`src/rtl/baud_pkg.sv`:
```
// Shared constants for the UART baud tick generator: supported baud rates
// and a constant-foldable ceil(log2) helper used to size counters.
package baud_pkg;

   localparam int unsigned MAX_BAUD = 32'd115200;

   localparam int unsigned BAUD_TABLE [0:7] = '{
      32'd300, 32'd1200, 32'd4800, 32'd9600,
      32'd19200, 32'd38400, 32'd57600, 32'd115200
   };

   // Smallest r with 2**r >= value; usable in parameter expressions.
   function automatic int unsigned clog2(input int unsigned value);
      int unsigned r;
      r = 32'd0;
      for (int i = 0; i < 32; i++) begin
         if ((64'd1 << i) < 64'(value)) begin
            r = 32'(i) + 32'd1;
         end else begin
            r = r;
         end
      end
      return r;
   endfunction

endpackage

```
`src/rtl/baud_phase_accum.sv`:
```
// Phase accumulator that adds inc each enabled clock and wraps at MODULUS.
// tick is combinational so the parent can register it on the crossing edge.
module baud_phase_accum #(
   parameter int unsigned ACC_W   = 32'd27,
   parameter int unsigned MODULUS = 32'd50_000_000
) (
   input  logic             clk,
   input  logic             reset,
   input  logic             clear,
   input  logic             enable,
   input  logic [ACC_W-1:0] inc,
   output logic             tick
);

   localparam logic [ACC_W-1:0] MOD_V = ACC_W'(MODULUS);

   logic [ACC_W-1:0] acc_q;
   logic [ACC_W-1:0] acc_d;
   logic [ACC_W-1:0] nxt_s;

   // Next phase: clear beats enable; a crossing subtracts the modulus and ticks.
   always_comb begin
      nxt_s = acc_q + inc;
      acc_d = acc_q;
      tick  = 1'b0;
      if (clear) begin
         acc_d = '0;
      end else if (enable) begin
         if (nxt_s >= MOD_V) begin
            acc_d = nxt_s - MOD_V;
            tick  = 1'b1;
         end else begin
            acc_d = nxt_s;
         end
      end else begin
         acc_d = acc_q;
      end
   end

   // Phase register.
   always_ff @(posedge clk) begin
      if (reset) begin
         acc_q <= '0;
      end else begin
         acc_q <= acc_d;
      end
   end

endmodule

```
`src/rtl/baud_tick_generator.sv`:
```
// UART baud/oversample tick source: DDS phase accumulator plus sample-index
// counter, with registered sample, bit and mid-bit pulses.
module baud_tick_generator
   import baud_pkg::*;
#(
   parameter int unsigned CLK_FREQ_HZ = 32'd50_000_000,
   parameter int unsigned OVERSAMPLE  = 32'd16,
   parameter int unsigned ACC_W       = clog2(CLK_FREQ_HZ) + 32'd1,
   localparam int unsigned IDX_W      = clog2(OVERSAMPLE)
) (
   input  logic             clk,
   input  logic             reset,
   input  logic             enable,
   input  logic [2:0]       baud_select,
   input  logic             resync,
   output logic             sample_ENABLE,
   output logic             bit_tick,
   output logic             mid_bit_tick,
   output logic [IDX_W-1:0] sample_index
);

   localparam logic [IDX_W-1:0] HALF_IDX = IDX_W'(OVERSAMPLE / 32'd2);

   if (((OVERSAMPLE & (OVERSAMPLE - 32'd1)) != 32'd0) ||
       (OVERSAMPLE < 32'd4) || (OVERSAMPLE > 32'd32)) begin : g_bad_oversample
      $error("baud_tick_generator: OVERSAMPLE must be a power of 2 in 4..32");
   end
   if (CLK_FREQ_HZ < OVERSAMPLE * MAX_BAUD) begin : g_bad_clk
      $error("baud_tick_generator: CLK_FREQ_HZ too low for OVERSAMPLE*115200");
   end

   logic [2:0]       sel_q;
   logic [IDX_W-1:0] idx_q;
   logic [IDX_W-1:0] idx_d;
   logic             sample_q;
   logic             sample_d;
   logic             bit_q;
   logic             bit_d;
   logic             mid_q;
   logic             mid_d;
   logic             clear_s;
   logic             tick_s;
   logic [ACC_W-1:0] inc_s;

   // A rate change and a resync collapse into one clear of phase and index.
   always_comb begin
      clear_s = (baud_select != sel_q) | resync;
   end

   // Phase increment per clock for the currently latched rate.
   always_comb begin
      case (sel_q)
         3'd0:    inc_s = ACC_W'(BAUD_TABLE[0] * OVERSAMPLE);
         3'd1:    inc_s = ACC_W'(BAUD_TABLE[1] * OVERSAMPLE);
         3'd2:    inc_s = ACC_W'(BAUD_TABLE[2] * OVERSAMPLE);
         3'd3:    inc_s = ACC_W'(BAUD_TABLE[3] * OVERSAMPLE);
         3'd4:    inc_s = ACC_W'(BAUD_TABLE[4] * OVERSAMPLE);
         3'd5:    inc_s = ACC_W'(BAUD_TABLE[5] * OVERSAMPLE);
         3'd6:    inc_s = ACC_W'(BAUD_TABLE[6] * OVERSAMPLE);
         3'd7:    inc_s = ACC_W'(BAUD_TABLE[7] * OVERSAMPLE);
         default: inc_s = ACC_W'(BAUD_TABLE[7] * OVERSAMPLE);
      endcase
   end

   baud_phase_accum #(
      .ACC_W   (ACC_W),
      .MODULUS (CLK_FREQ_HZ)
   ) u_accum (
      .clk    (clk),
      .reset  (reset),
      .clear  (clear_s),
      .enable (enable),
      .inc    (inc_s),
      .tick   (tick_s)
   );

   // Sample index and pulse decode; pulses reflect the index after the increment.
   always_comb begin
      idx_d    = idx_q;
      sample_d = 1'b0;
      bit_d    = 1'b0;
      mid_d    = 1'b0;
      if (clear_s) begin
         idx_d = '0;
      end else if (tick_s) begin
         idx_d    = idx_q + {{(IDX_W-1){1'b0}}, 1'b1};
         sample_d = 1'b1;
         bit_d    = (idx_d == '0);
         mid_d    = (idx_d == HALF_IDX);
      end else begin
         idx_d = idx_q;
      end
   end

   // Rate latch, index counter and output pulse registers.
   always_ff @(posedge clk) begin
      if (reset) begin
         sel_q    <= baud_select;
         idx_q    <= '0;
         sample_q <= 1'b0;
         bit_q    <= 1'b0;
         mid_q    <= 1'b0;
      end else begin
         sel_q    <= baud_select;
         idx_q    <= idx_d;
         sample_q <= sample_d;
         bit_q    <= bit_d;
         mid_q    <= mid_d;
      end
   end

   assign sample_ENABLE = sample_q;
   assign bit_tick      = bit_q;
   assign mid_bit_tick  = mid_q;
   assign sample_index  = idx_q;

endmodule

```
`config.mk`:
```
export PLATFORM = asap7
export DESIGN_NAME = baud_tick_generator
export DESIGN_NICKNAME = d
export VERILOG_FILES = /design/src/rtl/baud_pkg.sv /design/src/rtl/baud_phase_accum.sv /design/src/rtl/baud_tick_generator.sv
export SDC_FILE = /design/constraint.sdc
export NUM_CORES = 1
export LEC_CHECK = 0
export BUFFER_PORTS_ARGS = -buffer_cell BUFx2_ASAP7_75t_R
export CAP_MARGIN = 5
export CORE_ASPECT_RATIO = 0.5
export CORE_MARGIN = 1.2
export CORE_UTILIZATION = 56
export CORNER = TC
export CTS_BUF_LIST = BUFx16f_ASAP7_75t_R
export CTS_CLUSTER_SIZE = 16
export DETAILED_ROUTE_END_ITERATION = 10
export PLACE_DENSITY = 0.8
export SYNTH_ARGS = -nofsm -noshare
export SYNTH_HDL_FRONTEND = slang
export SYNTH_SLANG_ARGS = --single-unit
```
`constraint.sdc`:
```
# times in ps, capacitances in fF
create_clock -name clk -period 490 [get_ports clk]
set_input_delay 147 -clock clk [delete_from_list [all_inputs] [get_ports clk]]
set_output_delay 147 -clock clk [all_outputs]
set_load 10 [all_outputs]
```
After elaboration in Yosys (flattened, before gate mapping) --
Memories as Yosys holds them, arrays and structs flattened. A register that Yosys moved wholly into a read port is not among the register bits. Cells that the tools add are included.
Word-level totals: bits in registers 37, ROM bits 120, word-level logic and storage cells 23, memories kept 1
Operators by class: add/subtract/negate cells 3, $lt $le $gt $ge 1, eq/ne operators 2, multiplexer cells 5, bitwise logic cells 2, reduce and logical (&&, ||, !) cells 3
Memory list:
- (no name shown) | words 8, bits a word 15, rd ports 1, clocked after memory_dff 1, wr ports 0, RTL line baud_tick_generator.sv:52 | case (sel_q)
Operator list (number):
- 27-bit adder | 1
- 27-bit by 26-bit >= comparator with 1-bit output (second input constant) | 1
- 27-bit two-way mux | 1
- 27-bit by 26-bit subtractor with 27-bit output (second input constant) | 1
- 4-bit by 1-bit adder with 4-bit output (second input constant) | 1
- 4-bit == test (second input constant) | 1
- 4-bit zero test | 1
- 1-bit two-way mux | 4
- 3-bit != test | 1
- 3-bit OR reduction | 1
- 2-bit OR reduction | 1
- 1-bit NOT | 1
- 1-bit OR | 1

Depth between registers and ports, before layout --
Gate-level depths: netlist (run 1).
depth in word-level cells 7, depth in mapped cells 14, mapped depth without buffers 11

Modules after synthesis --
Synthesis (run 1) repeated with hierarchy kept, for this count alone.
Unflattened totals: cell total of the unflattened synthesis 535, area, all modules 66.791 sq um
Modules (own cells, without submodules):
- baud_phase_accum | times used 1, cells each 437, area each 53.479 sq um, seq. area each 7.873 sq um
- baud_tick_generator | times used 1, cells each 98, area each 13.312 sq um, seq. area each 6.998 sq um

Worst setup path before layout (run 1) --
No wires, ideal clock.
kind register to register, start register u_accum.acc_q[11], end register bit_q, in the netlist bit_tick, data arrival time 475.6 ps, data required time 474.8 ps, path slack -0.8 ps, cell stages (with the launch flop) 12, buffers on the path 0, clock period less this slack 490.8 ps, cells stage by stage DFFHQNx1 XNOR2x2 OR4x1 OA211x2 OA211x2 OA21x2 OR3x1 OR4x1 OA21x2 OR5x1 OR3x1 INVx2
Between the ends: cells in the longest elaborated chain, start to end 7
Ends and longest elaborated chain:
- from (decl) | RTL line baud_phase_accum.sv:17 | logic [ACC_W-1:0] acc_q;
- from (signal assigned) | RTL line baud_phase_accum.sv:43 | acc_q <= '0;
- from (signal assigned) | RTL line baud_phase_accum.sv:45 | acc_q <= acc_d;
- 27-bit adder | RTL line baud_phase_accum.sv:23 | nxt_s = acc_q + inc;
- 27-bit by 26-bit >= comparator with 1-bit output | RTL line baud_phase_accum.sv:29 | if (nxt_s >= MOD_V) begin
- 1-bit two-way mux | RTL line baud_phase_accum.sv:29
- 1-bit two-way mux | RTL line baud_phase_accum.sv:28 | end else if (enable) begin
- 1-bit two-way mux | RTL line baud_phase_accum.sv:26 | if (clear) begin
- 1-bit NOT (no source line)
- 3-bit OR reduction (no source line)
- to (signal assigned) | RTL line baud_tick_generator.sv:107 | bit_q <= bit_d;
- to (decl) | RTL line baud_tick_generator.sv:37 | logic bit_q;
No other way between the ends. A chain may end at the register's enable or synchronous reset.

Worst setup path in the final report (run 1) --
Ends and elaborated chain as after synthesis.

==> results of run 1 <==
## registers in the layout, summed over array words and instances, names as in the netlist
register       cells
mid_bit_tick       1
sel_q              3
sample_ENABLE      1
inc_s             14
sample_index       4
u_accum.acc_q     21
bit_tick           1
## worst paths after layout
path	to	depth (start not counted)	start	slack (ps)
worst max-delay path	bit_tick	12	u_accum.acc_q[11]	-0.1
worst min-delay path	bit_tick	2	sample_index[3]	63
worst max register to register	bit_tick	12	u_accum.acc_q[11]	-0.1
worst min register to register	bit_tick	2	sample_index[3]	63
## layer usage
| layer | GRT usage (%) | routed length (um) | vias to the layer above |
|---|---|---|---|
| M1 | - | - | 1344 |
| M7 | 0 | 0 | - |
| M6 | 0 | 0 | 0 |
| M3 | 15.00 | 412 | 216 |
| M5 | 0.8485 | 4 | 0 |
| M2 | 20.86 | 359 | 1855 |
| M4 | 3.257 | 126 | 11 |
## layout by cell type, fill, tap and decap left out, types with 3 or more instances in the layout
cell type | netlist | final
NOR2x1 | 20 | 20
XOR2x2 | 20 | 20
AO21x1 | 24 | 23
BUFx2 | 10 | 13
AOI211x1 | 4 | 4
INVx1 | 29 | 29
OR4x1 | 10 | 10
OA31x2 | 3 | 3
NAND2x1 | 19 | 19
OA211x2 | 12 | 12
BUFx3 | 4 | 43
DFFHQNx1 | 45 | 43
BUFx16f | 0 | 5
OR3x1 | 18 | 18
XNOR2x1 | 4 | 4
OA21x2 | 26 | 26
AOI21x1 | 4 | 4
OR2x2 | 14 | 14
OAI21x1 | 8 | 8
AND4x1 | 4 | 4
INVx2 | 1 | 4
AND2x2 | 20 | 20
AND3x1 | 16 | 16
MAJx2 | 6 | 6
XNOR2x2 | 29 | 29
OAI22x1 | 3 | 3
## repair_timing
item                                    in CTS  in global routing
endpoints found under the setup margin       0                 12
setup buffers                                0                 14
resized for setup                            0                  3
## worst reg2reg max path, stage by stage, from the launching register on
cell and delay, ps:
DFFHQNx1 68, XNOR2x2 47, OR4x1 38, OA211x2 41
BUFx3 22, XNOR2x1 22, OR3x1 36, OA31x2 32
OA21x2 32, OA21x2 35, OR5x1 61, OR3x1 37
INVx2 8
## power by group through the flow
stage / logic (uW) / registers (uW) / clock network, uW
after floorplan: 32.5 / 118 / 0
after global placement: 37.7 / 118 / 0
after detailed placement: 38.3 / 118 / 0
after CTS: 38.4 / 115 / 117
after global routing: 41.9 / 115 / 121
final: 40.4 / 115 / 117
## per-stage QoR
step | utilization [%] | cell area [sq um] | hold slack (ps)
6_report | 66.87 | 53.60 | 62.56
5_1_grt | 66.87 | 53.60 | 65.98
4_1_cts | 65.29 | 52.33 | 62.62
3_5_place_dp | 63.07 | 50.55 | 62.48
3_3_place_gp | 63.07 | 50.55 | 62.93
2_1_floorplan | - | 46.95 | 59.99
## cell families after synthesis
kind of cell               after synthesis  share of synthesized area, %
adders and majority gates                6                         1.677
xor gates and xnor gates                53                         18.23
and+or+nand+nor                        125                         24.13
DFF                                     45                         27.95
buffers and inverters                   46                         5.745
AOI/OAI and AO/OA                       92                         22.27
## layout make-up
class | count | area, sq um
clock buffer | 5 | 1.604
timing repair buffer | 57 | 4.855
inverter | 30 | 1.327
multi-input combinational | 276 | 31.14
clock inverter | 3 | 0.1750
tap | 46 | 1.341
fill | 388 | 26.55
sequential | 45 | 13.15
==> impl_metrics.json, run 1 <==
{
  "critPathCaptureType": "register",
  "rsz0062_at_grt": "yes",
  "cp-start-kind": "register",
  "max-cap-violations": 0,
  "antenna_cells": 0,
  "combPwrFrac_pct": 14.8,
  "clkTransAtPathRegs_ps": 12,
  "synth_cell_types": 35,
  "synth_commonest_cells": "45 x DFFHQNx1, 29 x INVx1, 29 x XNOR2x2",
  "clk_path_buf_depth": 2,
  "maxSlewHeadroom_pct": 72.47,
  "pre_cts_ws_ps": 2.230,
  "dp_hpwl_um": 686.5,
  "htree_num_levels": 2,
  "grt_pass1_wl_mm": 1.433,
  "die_area_sq_um": 136.2,
  "status": "finished with violations",
  "synth_top_area_share_pct": 27.95,
  "final_antenna_net_count": 0,
  "grt_usage_pct": 8.232,
  "power_uw": 272.4,
  "yosysMostFrequentCell": "DFFHQNx1",
  "drc": 0,
  "async_flop_share_pct": 0,
  "synth_area_leaders": "DFFHQNx1 28%, XNOR2x2 9.9%, XOR2x2 6.8%",
  "clock_sinks": 45,
  "postCtsHoldBufs": 0,
  "clock-root-buffer": "BUFx16f",
  "grt_start_max_net_pins": 21,
  "fin_ws_ps": -0.1290,
  "syn_inst": 367,
  "ys_warn_count": 1,
  "fp.dieH_um": 8.874,
  "min_period_over_period_pct": 100.0,
  "cts_tree": "built",
  "switching_power_uw": 68.05,
  "chipWidth_um": 15.35,
  "syn2layout_area_growth_pct": 14.16,
  "cp_max_fo": 7,
  "coreArea_sq_um": 80.15,
  "dpl.cell_count": 440,
  "violations": "negative setup slack",
  "finalSetupTns_ps": -0.1290,
  "hold_viol_final": 0,
  "grt-ovfl-total": 0,
  "max_freq_ghz": 2.040,
  "path_class": "reg2reg",
  "setup_viol": 1,
  "fin_nets": 422,
  "period_needed_ps": 490.1,
  "cts_buffers": 5,
  "cp_cell_sequence": "XNOR2x2, OR4x1, OA211x2, BUFx3, XNOR2x1, OR3x1, OA31x2, OA21x2, OA21x2, OR5x1, OR3x1, INVx2",
  "swShare_pct": 24.98,
  "p_leak_uw": 0.05442,
  "ios": 14,
  "port_buffers": 13,
  "yosysSeqAreaShare_pct": 27.95,
  "slowest_stage": "DFFHQNx1",
  "drtIter0Drc": 68,
  "vdd_drop_max_mv": 3.123,
  "drive_gt1_share_pct": 48.80,
  "pwr-share-clk_pct": 42.9,
  "avgSynthCellArea_sq_um": 0.1279,
  "vias_per_cell": 7.416,
  "first_global_vias": 3006,
  "cp_top_family": "simple AND/OR/NAND/NOR gates",
  "routabilityCongestion": 0.6021,
  "intPower_uw": 204.3,
  "vias": 3426,
  "max_stage_delay_ps": 68,
  "fin_cells": 462,
  "start_util_pct": 58.58,
  "worstPathRequired_ps": 521,
  "synth-seq-cells": 45,
  "postRouteWirelength_um": 903,
  "power_density_nw_per_um2": 5083,
  "tightest_slew_ps": 88.08,
  "drv_slew": 0,
  "drtPass1Iterations": 3,
  "syn-num-nets": 374,
  "worstPathArrival_ps": 521,
  "wire_per_inst_um": 1.955,
  "netlist_area_sq_um": 46.95,
  "hp-class": "reg2reg",
  "worst-path-buf-inv": 2,
  "finClkSkew_ps": 4.435,
  "worstSkewPairLatency_ps": 43,
  "pwr-share-seq_pct": 42.3,
  "yosysTopAreaCell": "DFFHQNx1",
  "synth_ff_type": "DFFHQNx1",
  "rows": 23
}
Power figures use the tool's default switching activity.
==> inputs of run 2 (changes only) <==
--- a/config.mk
+++ b/config.mk
@@ -7,7 +7,6 @@
 export LEC_CHECK = 0
 export BUFFER_PORTS_ARGS = -buffer_cell BUFx2_ASAP7_75t_R
 export CAP_MARGIN = 5
-export CORE_ASPECT_RATIO = 0.5
 export CORE_MARGIN = 1.2
 export CORE_UTILIZATION = 56
 export CORNER = TC
==> run 2 against run 1 <==
- the run now ends clean
- design area rose by 4.5%
- critical path type unchanged
- combinational power rose by 4%
- clock power rose by 13%
- flip-flop and latch count did not move
- non-clock buffer count rose by 17
- via count fell by 3.4%
- hold slack improved by 0.16 ps
- final cell count rose by 8.2%
- register-to-register slack improved by 3 ps
==> impl_metrics.json, run 2 (synthesis results as in run 1) <==
{
  "cts_tree": "built",
  "finClkSkew_ps": 3.169,
  "top_register": "u_accum.acc_q",
  "postCtsHoldBufs": 0,
  "antenna_cells": 0,
  "drtIter0Drc": 75,
  "tightest_slew_ps": 69.11,
  "grt_start_max_net_pins": 21,
  "cp-start-kind": "register",
  "rows": 33,
  "pre_cts_ws_ps": -0.5667,
  "largest_reg_flops": 21,
  "pwr-share-seq_pct": 39.8,
  "dpl.cell_count": 487,
  "timing.rr.end": "u_accum.acc_q[11]",
  "crit_end": "u_accum.acc_q[11]",
  "grt_pass1_wl_mm": 1.367,
  "worstPathArrival_ps": 522,
  "hp-class": "reg2reg",
  "maxSlewHeadroom_pct": 78.40,
  "pwr-share-clk_pct": 45.7,
  "grt_usage_pct": 7.625,
  "most-common-layout-cells": "61 x BUFx3, 43 x DFFHQNx1, 29 x INVx1, 29 x XNOR2x2, 27 x OA21x2",
  "placed_cell_area_sq_um": 53.44,
  "status": "finished, final reports clean",
  "chipWidth_um": 11.56,
  "path_class": "reg2reg",
  "postRouteWirelength_um": 831,
  "setup_viol": 0,
  "r2r_slack_ps": 3,
  "max-cap-violations": 0,
  "max_freq_ghz": 2.052,
  "worstSkewPairLatency_ps": 41,
  "final_common_cell": "BUFx3",
  "die_area_sq_um": 133.5,
  "min_period_over_period_pct": 99.47,
  "drtPass1Iterations": 2,
  "power_density_nw_per_um2": 5163,
  "worstPathRequired_ps": 525,
  "drv_slew": 0,
  "syn2layout_area_growth_pct": 19.35,
  "clock_sinks": 45,
  "ios": 14,
  "routabilityCongestion": 0.5637,
  "fin_cells": 500,
  "worstSetupStartpoint": "u_accum.acc_q[9]",
  "htree_num_levels": 2,
  "fp.dieH_um": 11.56,
  "hold_viol_final": 0,
  "critPathCaptureType": "register",
  "vias": 3309,
  "p_leak_uw": 0.05778,
  "dp_hpwl_um": 663.6,
  "grt-ovfl-total": 0,
  "combPwrFrac_pct": 14.5,
  "clock-root-buffer": "BUFx16f",
  "reg2reg_depth": 11,
  "vdd_drop_max_mv": 1.995,
  "swShare_pct": 23.72,
  "stdcell_area_sq_um": 56.03,
  "start_util_pct": 58.08,
  "intPower_uw": 220.6,
  "coreArea_sq_um": 80.83,
  "drc": 0,
  "final_antenna_net_count": 0,
  "wire_per_inst_um": 1.662,
  "first_global_vias": 3152,
  "clkTransAtPathRegs_ps": 12,
  "port_buffers": 13,
  "period_needed_ps": 487.4,
  "drive_gt1_share_pct": 50.92,
  "fin_ws_ps": 2.585,
  "switching_power_uw": 68.64,
  "clk_path_buf_depth": 2,
  "worst_r2r_startpoint": "u_accum.acc_q[9]",
  "cp_max_fo": 7,
  "cts_buffers": 5,
  "fillers": 420,
  "vias_per_cell": 6.618,
  "power_uw": 289.3,
  "rsz0062_at_grt": "yes",
  "fin_nets": 440
}
## run 2: per-layer routing
| metal | global-route usage, % | wire length (um) | part of all wire, % | vias up |
|---|---|---|---|---|
| M3 | 16.62 | 435 | 52 | 112 |
| M5 | 1.618 | 13 | 1.6 | 0 |
| M1 | - | - | - | 1384 |
| M7 | 0 | 0 | 0 | - |
| M6 | 0 | 0 | 0 | 0 |
| M4 | 2.101 | 50 | 6.0 | 12 |
| M2 | 16.39 | 332 | 40 | 1801 |
## run 2: layout make-up
| type | instances | area, sq um | share of cell area (%) |
|---|---|---|---|
| multi-input combinational | 277 | 31.24 | 55.76 |
| tap | 66 | 1.925 | 3.435 |
| timing repair buffer | 74 | 6.284 | 11.22 |
| clock buffer | 6 | 1.925 | 3.435 |
| sequential | 45 | 13.15 | 23.47 |
| clock inverter | 2 | 0.1750 | 0.3123 |
| inverter | 30 | 1.327 | 2.368 |
## run 2: power by group through the flow
stage	registers [uW]	clock network [uW]	logic, uW
after CTS	115	133	41.6
final	115	132	42.0
after global placement	118	0	41.0
after global routing	115	137	44.0
after detailed placement	118	0	41.5
after floorplan	118	0	32.5
## run 2: through the flow
stage          utilization, %  hold slack (ps)  TNS, ps
3_3_place_gp            66.11            62.20        0
6_report                69.32            62.72        0
5_1_grt                 69.32            65.95   -24.27
2_1_floorplan               -            59.99        0
3_5_place_dp            66.11            63.48  -0.8990
4_1_cts                 68.74            63.52        0
## run 2: what timing repair did
action                                  4_1_cts  5_1_grt
gates resized for setup                       2        1
setup buffers                                 0        4
pin swaps                                     0        2
endpoints found under the setup margin        2       13
gates cloned                                  0        1
## run 2: worst min path at each step
stage | slack (ps) | endpoint | startpoint | cells after the start
5_1_grt | 66 | bit_tick | sample_index[3] | 2
6_report | 63 | bit_tick | sample_index[3] | 2
3_3_place_gp | 62 | bit_tick | sample_index[3] | 2
2_1_floorplan | 60 | bit_tick | sample_index[3] | 2
4_1_cts | 64 | bit_tick | sample_index[3] | 2
3_5_place_dp | 63 | bit_tick | sample_index[3] | 2
## run 2: worst max-delay path: stages, from the launching register on
cell and delay (ps):
DFFHQNx2 75, OA22x2 36, OR4x1 37, OA211x2 42
OA211x2 36, OA21x2 26, OR3x1 34, OR4x1 50
OAI21x1 42, AND3x1 39, XNOR2x2 38, AO21x1 23
==> inputs of run 3 (changes only) <==
==> constraint.sdc (replaced) <==
# times in ps, capacitances in fF
create_clock -name clk -period 490 [get_ports clk]
set_input_delay 49 -clock clk [delete_from_list [all_inputs] [get_ports clk]]
set_output_delay 49 -clock clk [all_outputs]
set_load 10 [all_outputs]
==> run 3 against run 2 <==
- first-iteration DRC count increased by 28%
- clock skew decreased by 0.27 ps
- critical path type unchanged
- global-route usage decreased by 0.24 points
- fmax about the same
- design area decreased by 2.3%
- largest power group unchanged
- clock-buffer cell count increased by 1
- clock power increased by 8%
- setup slack about the same
- register-to-register slack about the same
==> impl_metrics.json, run 3 (synthesis results as in run 1) <==
{
  "vdd_drop_max_mv": 3.212,
  "clock-root-buffer": "BUFx16f",
  "antenna_cells": 0,
  "finClkSkew_ps": 2.899,
  "max-cap-violations": 0,
  "clk_path_buf_depth": 2,
  "status": "finished, final reports clean",
  "rows": 33,
  "drv_slew": 0,
  "tightest_slew_ps": 176.1,
  "drtIter0Drc": 96,
  "htree_num_levels": 2,
  "r2r_slack_ps": 3,
  "placed_cell_area_sq_um": 51.77,
  "min_from": "baud_select[1]",
  "drc": 0,
  "top_register": "u_accum.acc_q",
  "port_buffers": 13,
  "utilization_pct": 67.75,
  "grt_usage_pct": 7.386,
  "largest_reg_flops": 21,
  "start_util_pct": 58.08,
  "hold_end": "sel_q[1]",
  "hp-class": "in2reg",
  "grt_start_max_net_pins": 27,
  "syn2layout_area_growth_pct": 16.65,
  "max_freq_ghz": 2.052,
  "fillers": 406,
  "rsz0062_at_grt": "yes",
  "worst_r2r_startpoint": "inc_s[11]",
  "p_leak_uw": 0.05570,
  "hold_viol_final": 0,
  "period_needed_ps": 487.4,
  "min_path_cells": 1,
  "die_area_sq_um": 133.5,
  "ios": 14,
  "reg2reg_depth": 11,
  "worstSetupStartpoint": "inc_s[11]",
  "postCtsHoldBufs": 0,
  "final_common_cell": "DFFHQNx1",
  "drive_gt1_share_pct": 48.20,
  "vias": 3309,
  "cts_tree": "built",
  "setup_viol": 0,
  "coreArea_sq_um": 80.83,
  "power_density_nw_per_um2": 5428,
  "critPathCaptureType": "register",
  "finalSetupTns_ps": 0,
  "postRouteWirelength_um": 816,
  "grt_pass1_wl_mm": 1.318,
  "chipWidth_um": 11.56,
  "clkTransAtPathRegs_ps": 13,
  "min_period_over_period_pct": 99.47,
  "cp-start-kind": "register",
  "clock_sinks": 45,
  "most-common-layout-cells": "45 x DFFHQNx1, 43 x BUFx3, 30 x INVx1",
  "wire_per_inst_um": 1.689,
  "drtPass1Iterations": 2,
  "stdcell_area_sq_um": 54.76,
  "power_uw": 297.2,
  "routabilityCongestion": 0.5789,
  "path_class": "reg2reg",
  "maxSlewHeadroom_pct": 44.96,
  "fp.dieH_um": 11.56,
  "cp_max_fo": 7,
  "worstPathRequired_ps": 525,
  "fin_nets": 423,
  "worstSkewPairLatency_ps": 41,
  "grt-ovfl-total": 0,
  "first_global_vias": 2991,
  "vias_per_cell": 6.851,
  "timing.rr.end": "u_accum.acc_q[9]",
  "worstPathArrival_ps": 522,
  "final_antenna_net_count": 0,
  "dp_hpwl_um": 631.4,
  "cts_buffers": 5
}
-- run 3: cell count changes in the layout (fill, tap and decap cells not counted), sizes merged --
cell / delta
BUF: -16
INV: -1
-- run 3: metal layers --
metal  GRT usage (%)  routed length (um)  up-vias
M1                 -                   -     1351
M2             16.44                 321     1818
M3             16.12                 429      133
M4             1.627                  56        7
M5             1.313                   9        0
M6                 0                   0        0
M7                 0                   0        -
-- run 3: layout make-up --
cell class / count / area [sq um] / share of cell area, %
Clock buffer: 7 / 2.245 / 4.100
Clock inverter: 1 / 0.04374 / 0.07987
Inverter: 30 / 1.327 / 2.423
Multi-Input combinational cell: 277 / 31.24 / 57.06
Sequential cell: 45 / 13.12 / 23.96
Tap cell: 66 / 1.925 / 3.514
Timing Repair Buffer: 57 / 4.855 / 8.866
-- run 3: what timing repair did --
item	CTS	global route
setup buffers	2	4
gates resized for setup	0	1
endpoints found under the hold margin	0	0
gates cloned	0	1
pin swaps	0	5
setup endpoints to repair	6	12
-- run 3: stage by stage --
step	hold WS, ps	setup WS [ps]	std cells
floorplan	38.39	7.226	367
detailed placement	62.86	-4.779	468
global placement	62.93	3.022	468
finish	22.84	2.618	483
CTS	22.21	0.04940	478
global route	21.93	-3.981	483
-- run 3: power breakdown --
group / total (uW) / switching (uW) / leakage (uW) / internal, uW
registers: 115 / 3.15 / 0.00999 / 112
logic: 39.2 / 19.2 / 0.0421 / 19.9
clock network: 143 / 44.4 / 0.00361 / 98.6
-- run 3: worst max-delay path by stage --
stage	slack [ps]	to	cells past startpoint
floorplan	7	bit_tick	11
global placement	3	bit_tick	12
detailed placement	-5	sample_index[3]	12
CTS	0.05	bit_tick	12
global route	-4	u_accum.acc_q[9]	11
finish	3	u_accum.acc_q[9]	11
-- run 3: worst max-delay path: stages (launching register included) --
cell and delay (ps):
DFFHQNx1 68, XNOR2x2 47, OR4x1 37, OA211x2 42
OA211x2 35, OA21x2 26, OR3x1 34, OR4x1 50
OAI21x1 40, AND3x1 33, XNOR2x2 36, OA211x2 31
